==> src/rtl/board_io_bridge.sv <==
// Board I/O bridge: synchronized, debounced push-button capture of the switch word into a
// valid/ready sample, plus a registered channel display mux. Optional scan mode: IO_BRIDGE_SCAN_EN.
module board_io_bridge #(
    parameter int IN_W     = 10,
    parameter int OUT_W    = 16,
    parameter int NCH      = 4,
    parameter int DEB_CYC  = 4,
    parameter int SCAN_CYC = 8
) (
    input  logic                       clk,
    input  logic                       rst,
    input  logic                       select,
    input  logic [IN_W-1:0]            inp,
    input  logic                       in_ready,
    output logic                       in_valid,
    output logic [IN_W-1:0]            in_data,
    input  logic [NCH*OUT_W-1:0]       ch_data,
    input  logic [$clog2(NCH)-1:0]     ch_sel,
    input  logic                       scan,
    output logic [OUT_W-1:0]           out,
    output logic [$clog2(NCH)-1:0]     ch_idx,
    output logic                       ovf
);

    localparam int SEL_W = $clog2(NCH);
    localparam int DEB_W = $clog2(DEB_CYC);

    logic              sel_s1, sel_s2;
    logic [IN_W-1:0]   inp_s1, inp_s2;
    logic              db;
    logic [DEB_W-1:0]  deb_cnt;
    logic              db_hit;
    logic              press;
    logic              xfer;

    logic              valid_nxt;
    logic [IN_W-1:0]   data_nxt;
    logic              ovf_nxt;

    logic [SEL_W-1:0]  idx_nxt;
    logic [OUT_W-1:0]  out_nxt;

    always_ff @(posedge clk or posedge rst) begin
        if (rst) begin
            sel_s1 <= 1'b0;
            sel_s2 <= 1'b0;
            inp_s1 <= '0;
            inp_s2 <= '0;
        end else begin
            sel_s1 <= select;
            sel_s2 <= sel_s1;
            inp_s1 <= inp;
            inp_s2 <= inp_s1;
        end
    end

    // deb_cnt is a down-counter: 0 means idle, the first disagreeing edge loads DEB_CYC-1,
    // and the edge that finds it at 1 is the DEB_CYC-th consecutive disagreement.
    assign db_hit = (sel_s2 != db) && (deb_cnt == DEB_W'(1));
    assign press  = db_hit && sel_s2;
    assign xfer   = in_valid && in_ready;

    always_ff @(posedge clk or posedge rst) begin
        if (rst) begin
            db      <= 1'b0;
            deb_cnt <= '0;
        end else if (sel_s2 == db) begin
            deb_cnt <= '0;
        end else if (db_hit) begin
            db      <= sel_s2;
            deb_cnt <= '0;
        end else if (deb_cnt == '0) begin
            deb_cnt <= DEB_W'(DEB_CYC - 1);
        end else begin
            deb_cnt <= deb_cnt - 1'b1;
        end
    end

    // A press can only land when the slot is empty or being emptied on this same edge.
    always_comb begin
        valid_nxt = in_valid;
        data_nxt  = in_data;
        ovf_nxt   = ovf;
        if (press) begin
            if (!in_valid || xfer) begin
                valid_nxt = 1'b1;
                data_nxt  = inp_s2;
            end else begin
                ovf_nxt = 1'b1;
            end
        end else if (xfer) begin
            valid_nxt = 1'b0;
        end
    end

    always_ff @(posedge clk or posedge rst) begin
        if (rst) begin
            in_valid <= 1'b0;
            in_data  <= '0;
            ovf      <= 1'b0;
        end else begin
            in_valid <= valid_nxt;
            in_data  <= data_nxt;
            ovf      <= ovf_nxt;
        end
    end

`ifdef IO_BRIDGE_SCAN_EN
    localparam int SCAN_W = (SCAN_CYC > 1) ? $clog2(SCAN_CYC) : 1;

    logic [SCAN_W-1:0] scan_cnt;
    logic              scan_tc;

    assign scan_tc = (scan_cnt == SCAN_W'(SCAN_CYC - 1));

    always_ff @(posedge clk or posedge rst) begin
        if (rst) begin
            scan_cnt <= '0;
        end else if (!scan || scan_tc) begin
            scan_cnt <= '0;
        end else begin
            scan_cnt <= scan_cnt + 1'b1;
        end
    end

    // NCH is a power of two, so the increment wraps NCH-1 -> 0 on its own.
    always_comb begin
        idx_nxt = ch_sel;
        if (scan) begin
            idx_nxt = scan_tc ? ch_idx + 1'b1 : ch_idx;
        end
    end
`else
    logic unused_scan;
    assign unused_scan = scan;

    always_comb begin
        idx_nxt = ch_sel;
    end
`endif

    always_comb begin
        out_nxt = '0;
        for (int k = 0; k < NCH; k++) begin
            if (idx_nxt == SEL_W'(k)) begin
                out_nxt = ch_data[k*OUT_W +: OUT_W];
            end
        end
    end

    always_ff @(posedge clk or posedge rst) begin
        if (rst) begin
            out    <= '0;
            ch_idx <= '0;
        end else begin
            out    <= out_nxt;
            ch_idx <= idx_nxt;
        end
    end

endmodule

==> config.mk <==
export PLATFORM = ihp-sg13g2
export DESIGN_NAME = board_io_bridge
export DESIGN_NICKNAME = d
export VERILOG_FILES = /design/src/rtl/board_io_bridge.sv
export SDC_FILE = /design/constraint.sdc
export NUM_CORES = 1
export LEC_CHECK = 0
export ABC_AREA = 1
export BUFFER_PORTS_ARGS = -buffer_cell sg13g2_buf_1
export CORE_MARGIN = 20
export CORE_UTILIZATION = 30
export CTS_BUF_LIST = sg13g2_buf_4 sg13g2_buf_8 sg13g2_buf_16
export CTS_CLUSTER_DIAMETER = 60
export DETAILED_ROUTE_END_ITERATION = 10
export HOLD_SLACK_MARGIN = 0.15
export PLACE_DENSITY = 0.65
export SYNTH_ARGS = -nofsm -noshare
export SYNTH_HDL_FRONTEND = slang
export SYNTH_SLANG_ARGS = --single-unit
==> constraint.sdc <==
create_clock -name clk -period 3 [get_ports clk]
set_clock_uncertainty 0.05 [all_clocks]
set_input_delay 0.45 -clock clk [delete_from_list [all_inputs] [get_ports clk]]
set_output_delay 0.45 -clock clk [all_outputs]
set_load 0.02 [all_outputs]
; After elaboration in Yosys (flattened, before gate mapping)
; Index checks and enable logic that the tools add are counted.
[op_classes]
addsub = 1
n_eq_ne = 7
n_mux = 10
n_bitwise = 2
reduce_logical = 12
[op_table]
columns = cell, count
row1 = 16-bit two-way mux, 4
row2 = 2-bit AND reduction, 4
row3 = 2-bit two-way mux, 3
row4 = "2-bit by 1-bit == test with 1-bit output, second input constant", 2
row5 = "2-bit == test, second input constant", 2
row6 = 2-bit zero test, 2
row7 = 1-bit logical AND, 3
row8 = 1-bit two-way mux, 3
row9 = "2-bit by 1-bit inequality test with 1-bit output, second input constant", 1
row10 = 1-bit inverter, 2
row11 = 2-bit nonzero test, 1
row12 = "2-bit by 1-bit subtractor with 2-bit output, second input constant", 1
row13 = 1-bit == test, 1
row14 = 1-bit zero test, 1
row15 = 1-bit logical OR, 1
row16 = 1-bit inequality test, 1
[word_totals]
reg_bits = 55
in_bits = 81
output_inout_bits = 30

; Depth between registers and ports, before layout
; Gate-level depths: netlist of run 1.
[logic_depth]
ltp_word = 5
ltp_mapped = 6

; Worst setup path before layout of run 1
; OpenSTA, ideal clock, no wires.
[synth_path]
path_kind = input to register
startpoint = input port in_ready
endpoint = register in_data[0]
setup_time_ps = 120
arrival_time_ps = 793
setup_slack_ps = 2038
cell_stages = 6
path_buffers = 1
cell_sequence = inv_1 > nand2_2 > nand3_1 > buf_4 > nand2_1 > nand2_1
[synth_between]
elab_chain_len = 3
[synth_lines]
columns = item, line_no
row1 = start: declaration, 14  ; input logic in_ready,
row2 = 1-bit logical AND, 61  ; assign xfer = in_valid && in_ready;
row3 = 1-bit logical OR, 85  ; if (!in_valid || xfer) begin
row4 = 2-bit AND reduction (no source line), n/a
row5 = end signal: assignment, 103  ; in_data <= data_nxt;
row6 = end: declaration, 16  ; output logic [IN_W-1:0] in_data,
; Every way passes these cells.
; A chain may end at the register's enable or synchronous reset.

; Worst setup path in the final report of run 1
[layout_path]
startpoint = input port ch_sel[0]
endpoint = register out[12]
[layout_between]
elab_chain_len = 5
word_cells_on_any_way = 8
cone_classes = eq/ne (3) / mux (4) / reduce/logical (1)
[layout_lines]
columns = item, line_no
row1 = start: declaration, 18  ; input logic [$clog2(NCH)-1:0] ch_sel,
row2 = 2-bit zero test, 145  ; if (idx_nxt == SEL_W'(k)) begin
row3 = 16-bit two-way mux (3 in series), 145
row4 = 16-bit two-way mux (*), 145
row5 = named net out_nxt[12], 41  ; logic [OUT_W-1:0] out_nxt;
row6 = end signal: assignment, 156  ; out <= out_nxt;
row7 = end: declaration, 20  ; output logic [OUT_W-1:0] out,
; The timed path passes the listed nets; every way through them passes the cells marked *.

==> run metrics, run 1 <==
sequential share of the synthesized area=0.695; first-pass GRT wire length=12.3 mm; vias in the first global route=1,773; Max Slew Vio Count=0; Vias=around 1.6k; WHS=0.147 ns; die area=around 0.024 sq mm; crit path DAT=1.23 ns; fin nets=397; Clk pwr share=0.150; WL final=8.05 mm; unrepaired setup endpoints after global routing=no; sw power=0.000333 W; delay-heaviest family, CP=buffers and inverters; GR Layer Usage Metal4=0; endpoints failing hold=0; FF+latch count, synth=55; Worst Path Required=approximately 3 ns; Crit path buffers/inverters=3; crit share post-route=0.391; CTS tree=built; slowest cell on the critical path=buf_1; critical path startpoint category=input port; Core ar.=0.0124 sq mm; Setup CP Type=in2reg; Hold Path Stages=0; FMAX=853 MHz; Syn Area/Cell=~21 sq um; Main synth FF type=dfrbpq_1; Worst R2R Path Depth=6; # DRC=0; hpwl dp=between 6 and 7 mm; max_cap viols=0; Metal3 capacity usage during global routing=0.0749; Peak VDD IR=4390 uV; Setup TNS=0 ns; Most Used Layer, Global Route=Metal2; Metal2 Usage GRT=0.123; routed len/inst=between 20 and 30 um; fillers=between 700 and 800; Post-synth top cells=55 x dfrbpq_1, 39 x nand2_1, 17 x a22oi_1, 15 x a21oi_1, 15 x nor2b_1; Mapped Area=0.00388 sq mm; Taps Inserted=0; chip height=roughly 150 um; Tmin final=1.17 ns; Gate power share=0.153; max-fanout violation count=0; GRT Total Usage=0.0481; Placer Congestion=around 0.60; Core Rows=29; # diodes=0; clock slew at reported path FFs=roughly 0.050 ns; via-per-instance ratio=around 5.2; area grow syn2layout=24.7%; total CTS buffers=9; Warnings, synthesis=1; clk buf depth=2; DR iter-0 viols=37; CP most frequent cell=buf_1; Slew HR=0.917; Worst-Skew Late Latency=0.23 ns; Syn Inst Count=183; Seq pwr share=0.697; hold buffers post-CTS=2; number of port buffers=~110; Pint=approximately 0.0013 W; PD cells=347 mW/mm^2; Ports=~110; Pwr Total=between 0.0015 and 0.002 W; largest net degree at the start of global routing=9; main area contributors after synthesis=dfrbpq_1 70%, nand2_1 7.3%, a22oi_1 4.8%; status=finished, final reports clean; initial antenna violation count=0; share of cells above drive strength 1=0.0603; initial core utilization=0.312; CP max FO=8; Root Driver=buf_4; Synth top area share=0.695; Placed Area=0.00466 sq mm; fin area=slightly below 0.005 sq mm; Largest stage delay, worst path=roughly 0.20 ns; post-route antenna net violation count=0; Pre-Repair DR Iteration Count=4; area leader, netlist=dfrbpq_1; Levels on crit path=6; CP cell instances=buf_1 > nor2b_2 > buf_1 > buf_1 > a22oi_1 > nand2_1; Worst-Margin Slew=0.209 ns; switch share=0.198; total gr overflow=0; min-delay worst type=reg2reg; Pleak=492 nW; Post-CTS Setup Bufs=0; Clock Sinks=55; PostCTS Resize Cnt=0; H-tree levels=3; final setup vio count=0; Synth cell types=19; Die Wd=154 um; cell with the most instances after synthesis=dfrbpq_1; CP endpoint kind=flop; post-synth net total=264
## per-layer routing
metal   vias to the layer above  wire, um
Metal4                        0        42
Metal5                        -         0
Metal2                      701      4480
Metal1                      922         -
Metal3                        4      3530
## power groups by stage
stage | registers, W | logic [W] | clock network, W
6_report | 0.00117 | 0.000256 | 0.000252
5_1_grt | 0.00118 | 0.000287 | 0.000291
4_1_cts | 0.00117 | 0.000262 | 0.000268
3_5_place_dp | 0.00119 | 0.000259 | 0
3_3_place_gp | 0.00118 | 0.000257 | 0
2_1_floorplan | 0.00123 | 0.000115 | 0
## stage by stage
step	util	instances	setup WS, ns
floorplan	-	183	1.33
global placement	0.376	303	1.60
detailed placement	0.376	303	1.56
CTS	0.389	315	1.83
global route	0.389	315	1.76
finish	0.389	315	1.83
## state kept, by name, summed over array words and instances, names as in the netlist
signal / flops
inp_s2: 10
ch_idx: 2
db: 1
out: 16
in_valid: 1
sel_s2: 1
ovf: 1
deb_cnt: 2
sel_s1: 1
in_data: 10
inp_s1: 10
## cell type report
class / instances / area, sq um / share of cell area
inverter: 8 / 47.2 / 0.00976
sequential: 55 / 2690 / 0.557
multi-input combinational: 113 / 1000 / 0.207
clock buffer: 9 / 131 / 0.0270
clock inverter: 1 / 5.44 / 0.00113
timing repair buffer: 129 / 954 / 0.197
## logic make-up (layout without fill, tap and decap cells)
family / after synthesis / in the layout / share of synthesized area
AO/OA/AOI/OAI: 33 / 33 / 0.0851
XOR/XNOR: 1 / 1 / 0.00375
buffers and inverters: 15 / 147 / 0.0464
flip-flops: 55 / 55 / 0.695
AND/OR/NAND/NOR: 79 / 79 / 0.170
## cells in the final DEF (no fill, tap or decap)
cell type,synthesis,routed
dfrbpq_1,55,55
nor2_2,4,4
dlygate4sd3_1,0,2
a22oi_1,17,17
inv_1,6,7
buf_1,0,127
nor3_1,1,1
nor2_1,3,3
a21oi_1,15,15
nor2b_2,1,1
xnor2_1,1,1
inv_2,2,2
nand2b_1,2,2
nand2_2,3,3
o21ai_1,1,1
buf_4,2,9
nand2_1,39,39
nand3_1,11,11
nor2b_1,15,15
## final timing paths
check	end	slack, ns	start
max in group asynchronous	out[11]$_DFF_PP0_	1.90	rst
hold / removal	inp_s2[4]$_DFF_PP0_	0.15	inp_s1[4]$_DFF_PP0_
min in group asynchronous	in_valid$_DFFE_PP0P_	0.49	rst
setup / recovery	out[12]$_DFF_PP0_	1.83	ch_sel[0]
hold reg to reg	inp_s2[4]$_DFF_PP0_	0.15	inp_s1[4]$_DFF_PP0_
setup reg to reg	in_data[0]$_DFFE_PP0P_	2.06	deb_cnt[0]$_DFF_PP0_
Power figures use the tool's default switching activity.
==> inputs of run 2 (changes only) <==
- PLACE_DENSITY: 0.65 -> 0.67
- clock period: 3 -> 0.97 ns (I/O delays scaled with it)
==> run metrics, run 2 (synthesis gave the netlist of run 1 again) <==
post-route antenna net violation count=0; PostCTS Resize Cnt=0; CP cell instances=dlygate4sd3_1 > buf_1 > inv_2 > buf_1; fin nets=485; Hold Path Stages=0; Core ar.=0.0124 sq mm; initial antenna violation count=0; Peak VDD IR=approximately 11,000 uV; Pwr Total=0.00546 W; crit path DAT=0.89 ns; die area=0.0236 sq mm; Pleak=434 nW; Ports=111; CTS tree=built; endpoints failing hold=0; DR top layer=Metal4; Crit path buffers/inverters=4; crit share post-route=0.915; Metal2 wire length=6.53 mm; GRT Total Usage=0.0636; min-delay worst type=reg2reg; sw power=0.00108 W; WL final=10.9 mm; Worst-Margin Slew=roughly 0.20 ns; Tmin final=0.888 ns; chip height=~150 um; clk buf depth=2; Root Driver=buf_4; DR iter-0 viols=143; FMAX=~1100 MHz; clock slew at reported path FFs=around 0.050 ns; Reg with most FFs=out; via-per-instance ratio=~5.3; R2R Path End=in_data[7]$_DFFE_PP0P_; # diodes=0; delay-heaviest family, CP=buffers and inverters; max_cap viols=0; max reg flops=16; hpwl dp=just under 7 mm; CP max FO=8; total CTS buffers=9; Max Slew Vio Count=0; PD cells=869 mW/mm^2; Setup CP Type=in2async; commonest cells after routing, fill and taps aside=122 x buf_1, 85 x dlygate4sd3_1, 55 x dfrbpq_1; Placer Congestion=0.602; status=finished, final reports clean; Vias=2,117; routed len/inst=27.1 um; vias in the first global route=2,203; Pint=about 0.0044 W; Core Rows=29; Worst Path Required=0.97 ns; max-fanout violation count=0; H-tree levels=3; total gr overflow=0; Worst-Skew Late Latency=0.23 ns; area grow syn2layout=62.2%; switch share=0.199; routed wl Metal4=424 um; Die Wd=approximately 150 um; Worst R2R Path Depth=6; Taps Inserted=0; largest net degree at the start of global routing=9; Metal3 routed WL=3.95 mm; Clock Sinks=55; Clk pwr share=0.142; Largest stage delay, worst path=0.36 ns; share of cells above drive strength 1=0.0744; # DRC=0; Seq pwr share=0.663; hold endpoint=inp_s2[9]$_DFF_PP0_; commonest non-fill, non-tap cell in the layout=buf_1; first-pass GRT wire length=16.1 mm; unrepaired setup endpoints after global routing=no; Gate power share=0.195; Worst R2R Setup Slack=0.11 ns; Worst Min Path Start=inp_s1[9]$_DFF_PP0_; Setup TNS=0 ns; number of port buffers=roughly 110; slowest cell on the critical path=dlygate4sd3_1; CP endpoint kind=async pin; CP most frequent cell=buf_1; initial core utilization=0.312; final setup vio count=0; reg2reg start=deb_cnt[0]$_DFF_PP0_; critical path startpoint category=input port; Pre-Repair DR Iteration Count=4; Slew HR=0.920
-- run 2: changes by cell type in the layout (fill, tap and decap cells not counted) --
cell           delta
inv_1             -1
buf_8             +2
buf_4             +2
buf_2             +6
inv_2             +1
dlygate4sd3_1    +83
buf_1             -5
-- run 2: timing repair --
| action | 4_1_cts | 5_1_grt |
|---|---|---|
| hold buffers | 85 | 0 |
| setup buffers | 0 | 1 |
| hold endpoints to repair | 38 | 0 |
| setup endpoints to repair | 0 | 2 |
-- run 2: worst max-delay path by stage --
| stage | startpoint | end | slack [ns] | cells after the start |
|---|---|---|---|---|
| 3_3_place_gp | ch_sel[1] | out[9]$_DFF_PP0_ | 0.06 | 6 |
| 5_1_grt | deb_cnt[1]$_DFF_PP0_ | in_data[6]$_DFFE_PP0P_ | 0.02 | 6 |
| 2_1_floorplan | rst | ch_idx[0]$_DFF_PP0_ | 0.09 | 1 |
| 4_1_cts | deb_cnt[0]$_DFF_PP0_ | in_data[7]$_DFFE_PP0P_ | 0.05 | 6 |
| 6_report | rst | in_valid$_DFFE_PP0P_ | 0.08 | 4 |
| 3_5_place_dp | ch_sel[1] | out[10]$_DFF_PP0_ | 0.05 | 6 |
-- run 2: per-stage QoR --
stage               hold WS (ns)  area (sq um)  std cells  setup slack (ns)   util
floorplan                  0.128          3880        183            0.0932      -
global placement           0.135          4750        307            0.0593  0.383
detailed placement         0.134          4750        307            0.0522  0.383
CTS                        0.150          6280        402            0.0506  0.506
global route               0.153          6290        403            0.0231  0.506
finish                     0.150          6290        403            0.0821  0.506
-- run 2: worst reg2reg max path, delay by kind of cell (launching register included) --
family	cells	stage delay (ns)
DFF	1	0.22
and+or+nand+nor	4	0.30
buffers and inverters	2	0.18
-- run 2: power by group through the flow --
stage	Combinational (W)	Clock, W	Sequential, W
after CTS	0.00106	0.000813	0.00363
after global placement	0.000829	0	0.00366
after global routing	0.00117	0.000904	0.00364
final	0.00106	0.000777	0.00362
after detailed placement	0.000844	0	0.00366
after floorplan	0.000356	0	0.00381
-- run 2: layout make-up --
type                            instances  area [sq um]
Fill cell                             695          6130
Sequential cell                        55          2690
Timing Repair Buffer                  217          2400
Multi-Input combinational cell        113          1000
Clock buffer                            9           131
Inverter                                8          49.0
Clock inverter                          1          5.44
-- run 2: metal layers --
layer / GRT usage / up-vias
Metal5: 0 / -
Metal4: 0.00369 / 0
Metal3: 0.0827 / 71
Metal2: 0.181 / 955
Metal1: - / 1091
==> inputs of run 3 (changes only) <==
- CORE_MARGIN: 20 -> unset
==> run metrics, run 3 (synthesis gave the netlist of run 1 again) <==
CP max FO=8; Peak VDD IR=12,600 uV; Pleak=443 nW; fillers=677; critical path startpoint category=input port; Setup CP Type=in2async; vias in the first global route=around 2.2k; min-delay worst type=reg2reg; commonest non-fill, non-tap cell in the layout=buf_1; number of port buffers=109; Metal2 wire length=between 6 and 7 mm; Worst Min Path Start=inp_s1[3]$_DFF_PP0_; status=finished, final reports clean; slowest cell on the critical path=dlygate4sd3_1; chip height=~150 um; # DRC=0; Core ar.=between 0.01 and 0.015 sq mm; commonest cells after routing, fill and taps aside=121 x buf_1, 81 x dlygate4sd3_1, 55 x dfrbpq_1; hold endpoint=inp_s2[3]$_DFF_PP0_; Vias=2,173; share of cells above drive strength 1=0.0823; Placer Congestion=0.590; Worst-Margin Slew=0.163 ns; max-fanout violation count=0; CTS tree=built; Root Driver=buf_4; CP endpoint kind=async pin; initial core utilization=0.312; clk buf depth=2; switch share=0.199; total CTS buffers=9; PD cells=873 mW/mm^2; crit share post-route=0.929; fin nets=483; fin cells=401; Tmin final=approximately 0.9 ns; hpwl dp=approximately 6.7 mm; FMAX=1110 MHz; Worst R2R Path Depth=3; Hold Path Stages=0; max reg flops=16; CP startpoint=rst; Die Wd=149 um; H-tree levels=3; Worst-Skew Late Latency=~0.23 ns; CP most frequent cell=buf_2; post-route antenna net violation count=0; unrepaired setup endpoints after global routing=no; max_cap viols=0; Gate power share=0.193; Pwr Total=around 0.0055 W; R2R Path End=in_valid$_DFFE_PP0P_; multi-input gate area in the final layout=0.00100 sq mm; Clk pwr share=0.143; routed wl Metal4=724 um; die area=0.0221 sq mm; initial antenna violation count=0; Largest stage delay, worst path=approximately 0.36 ns; sequential cell area=0.00269 sq mm; Slew HR=0.935; Reg with most FFs=out; Worst Path Required=1.00 ns; Core Rows=29; Pre-Repair DR Iteration Count=4; first-pass GRT wire length=16.4 mm; Clock Sinks=55; Crit path buffers/inverters=5; largest net degree at the start of global routing=9; sw power=0.00108 W; endpoints failing hold=0; WL final=10.7 mm; Setup TNS=0 ns; final setup vio count=0; Taps Inserted=0; area grow syn2layout=61.2%; DR iter-0 viols=140; CP cell instances=dlygate4sd3_1 > buf_1 > inv_2 > buf_2 > buf_2; total gr overflow=0; # diodes=0; Max Slew Vio Count=0; reg2reg start=in_valid$_DFFE_PP0P_; Ports=111; clock slew at reported path FFs=0.05 ns; Seq pwr share=0.664; Worst R2R Setup Slack=0.10 ns; Metal3 routed WL=3.82 mm; Placed Cells=308; crit path DAT=0.93 ns; Pint=approximately 0.0044 W; final core utilization=0.503; via-per-instance ratio=about 5.4; delay-heaviest family, CP=buffers and inverters; GRT Total Usage=0.0683; routed len/inst=26.7 um
-- run 3: cell type report --
| type | count | area share |
|---|---|---|
| Sequential cell | 55 | 0.431 |
| Timing Repair Buffer | 215 | 0.379 |
| Inverter | 8 | 0.00784 |
| Multi-Input combinational cell | 113 | 0.160 |
| Clock buffer | 9 | 0.0209 |
| Clock inverter | 1 | 0.000871 |
-- run 3: worst max path at each step --
| stage | end | slack, ns | depth (start not counted) |
|---|---|---|---|
| floorplan | ch_idx[0]$_DFF_PP0_ | 0.09 | 1 |
| global placement | out[14]$_DFF_PP0_ | 0.05 | 5 |
| detailed placement | out[14]$_DFF_PP0_ | 0.03 | 5 |
| CTS | in_data[4]$_DFFE_PP0P_ | 0.05 | 6 |
| global route | in_data[4]$_DFFE_PP0P_ | 0.02 | 6 |
| finish | in_data[0]$_DFFE_PP0P_ | 0.07 | 5 |
-- run 3: stage by stage --
stage / setup WS, ns / instance area, sq um / hold slack, ns
detailed placement: 0.0279 / 4770 / 0.134
global placement: 0.0501 / 4770 / 0.135
finish: 0.0688 / 6250 / 0.148
floorplan: 0.0932 / 3880 / 0.128
CTS: 0.0495 / 6210 / 0.150
global route: 0.0182 / 6250 / 0.158
-- run 3: power by group through the flow --
stage | Combinational (W) | Clock [W] | Sequential, W
floorplan | 0.000356 | 0 | 0.00381
global placement | 0.000820 | 0 | 0.00365
detailed placement | 0.000828 | 0 | 0.00367
CTS | 0.00103 | 0.000819 | 0.00363
global route | 0.00115 | 0.000890 | 0.00366
finish | 0.00105 | 0.000780 | 0.00362
-- run 3: what timing repair did --
item                       CTS  global route
hold endpoints to repair    32             1
hold buffers                80             1
setup buffers                0             2
setup endpoints to repair    0             8
gates resized for setup      0             1
-- run 3: layer usage --
metal / vias to the layer above / share of wire / global-route usage
Metal1: 1091 / - / -
Metal2: 960 / 0.58 / 0.193
Metal3: 122 / 0.36 / 0.0849
Metal4: 0 / 0.068 / 0.00959
Metal5: - / 0 / 0
-- run 3: worst reg2reg max path: stages (launching register included) --
cell and delay, ns:
dfrbpq_1 0.19, nand2_2 0.08, dlygate4sd3_1 0.40, nand2_1 0.04
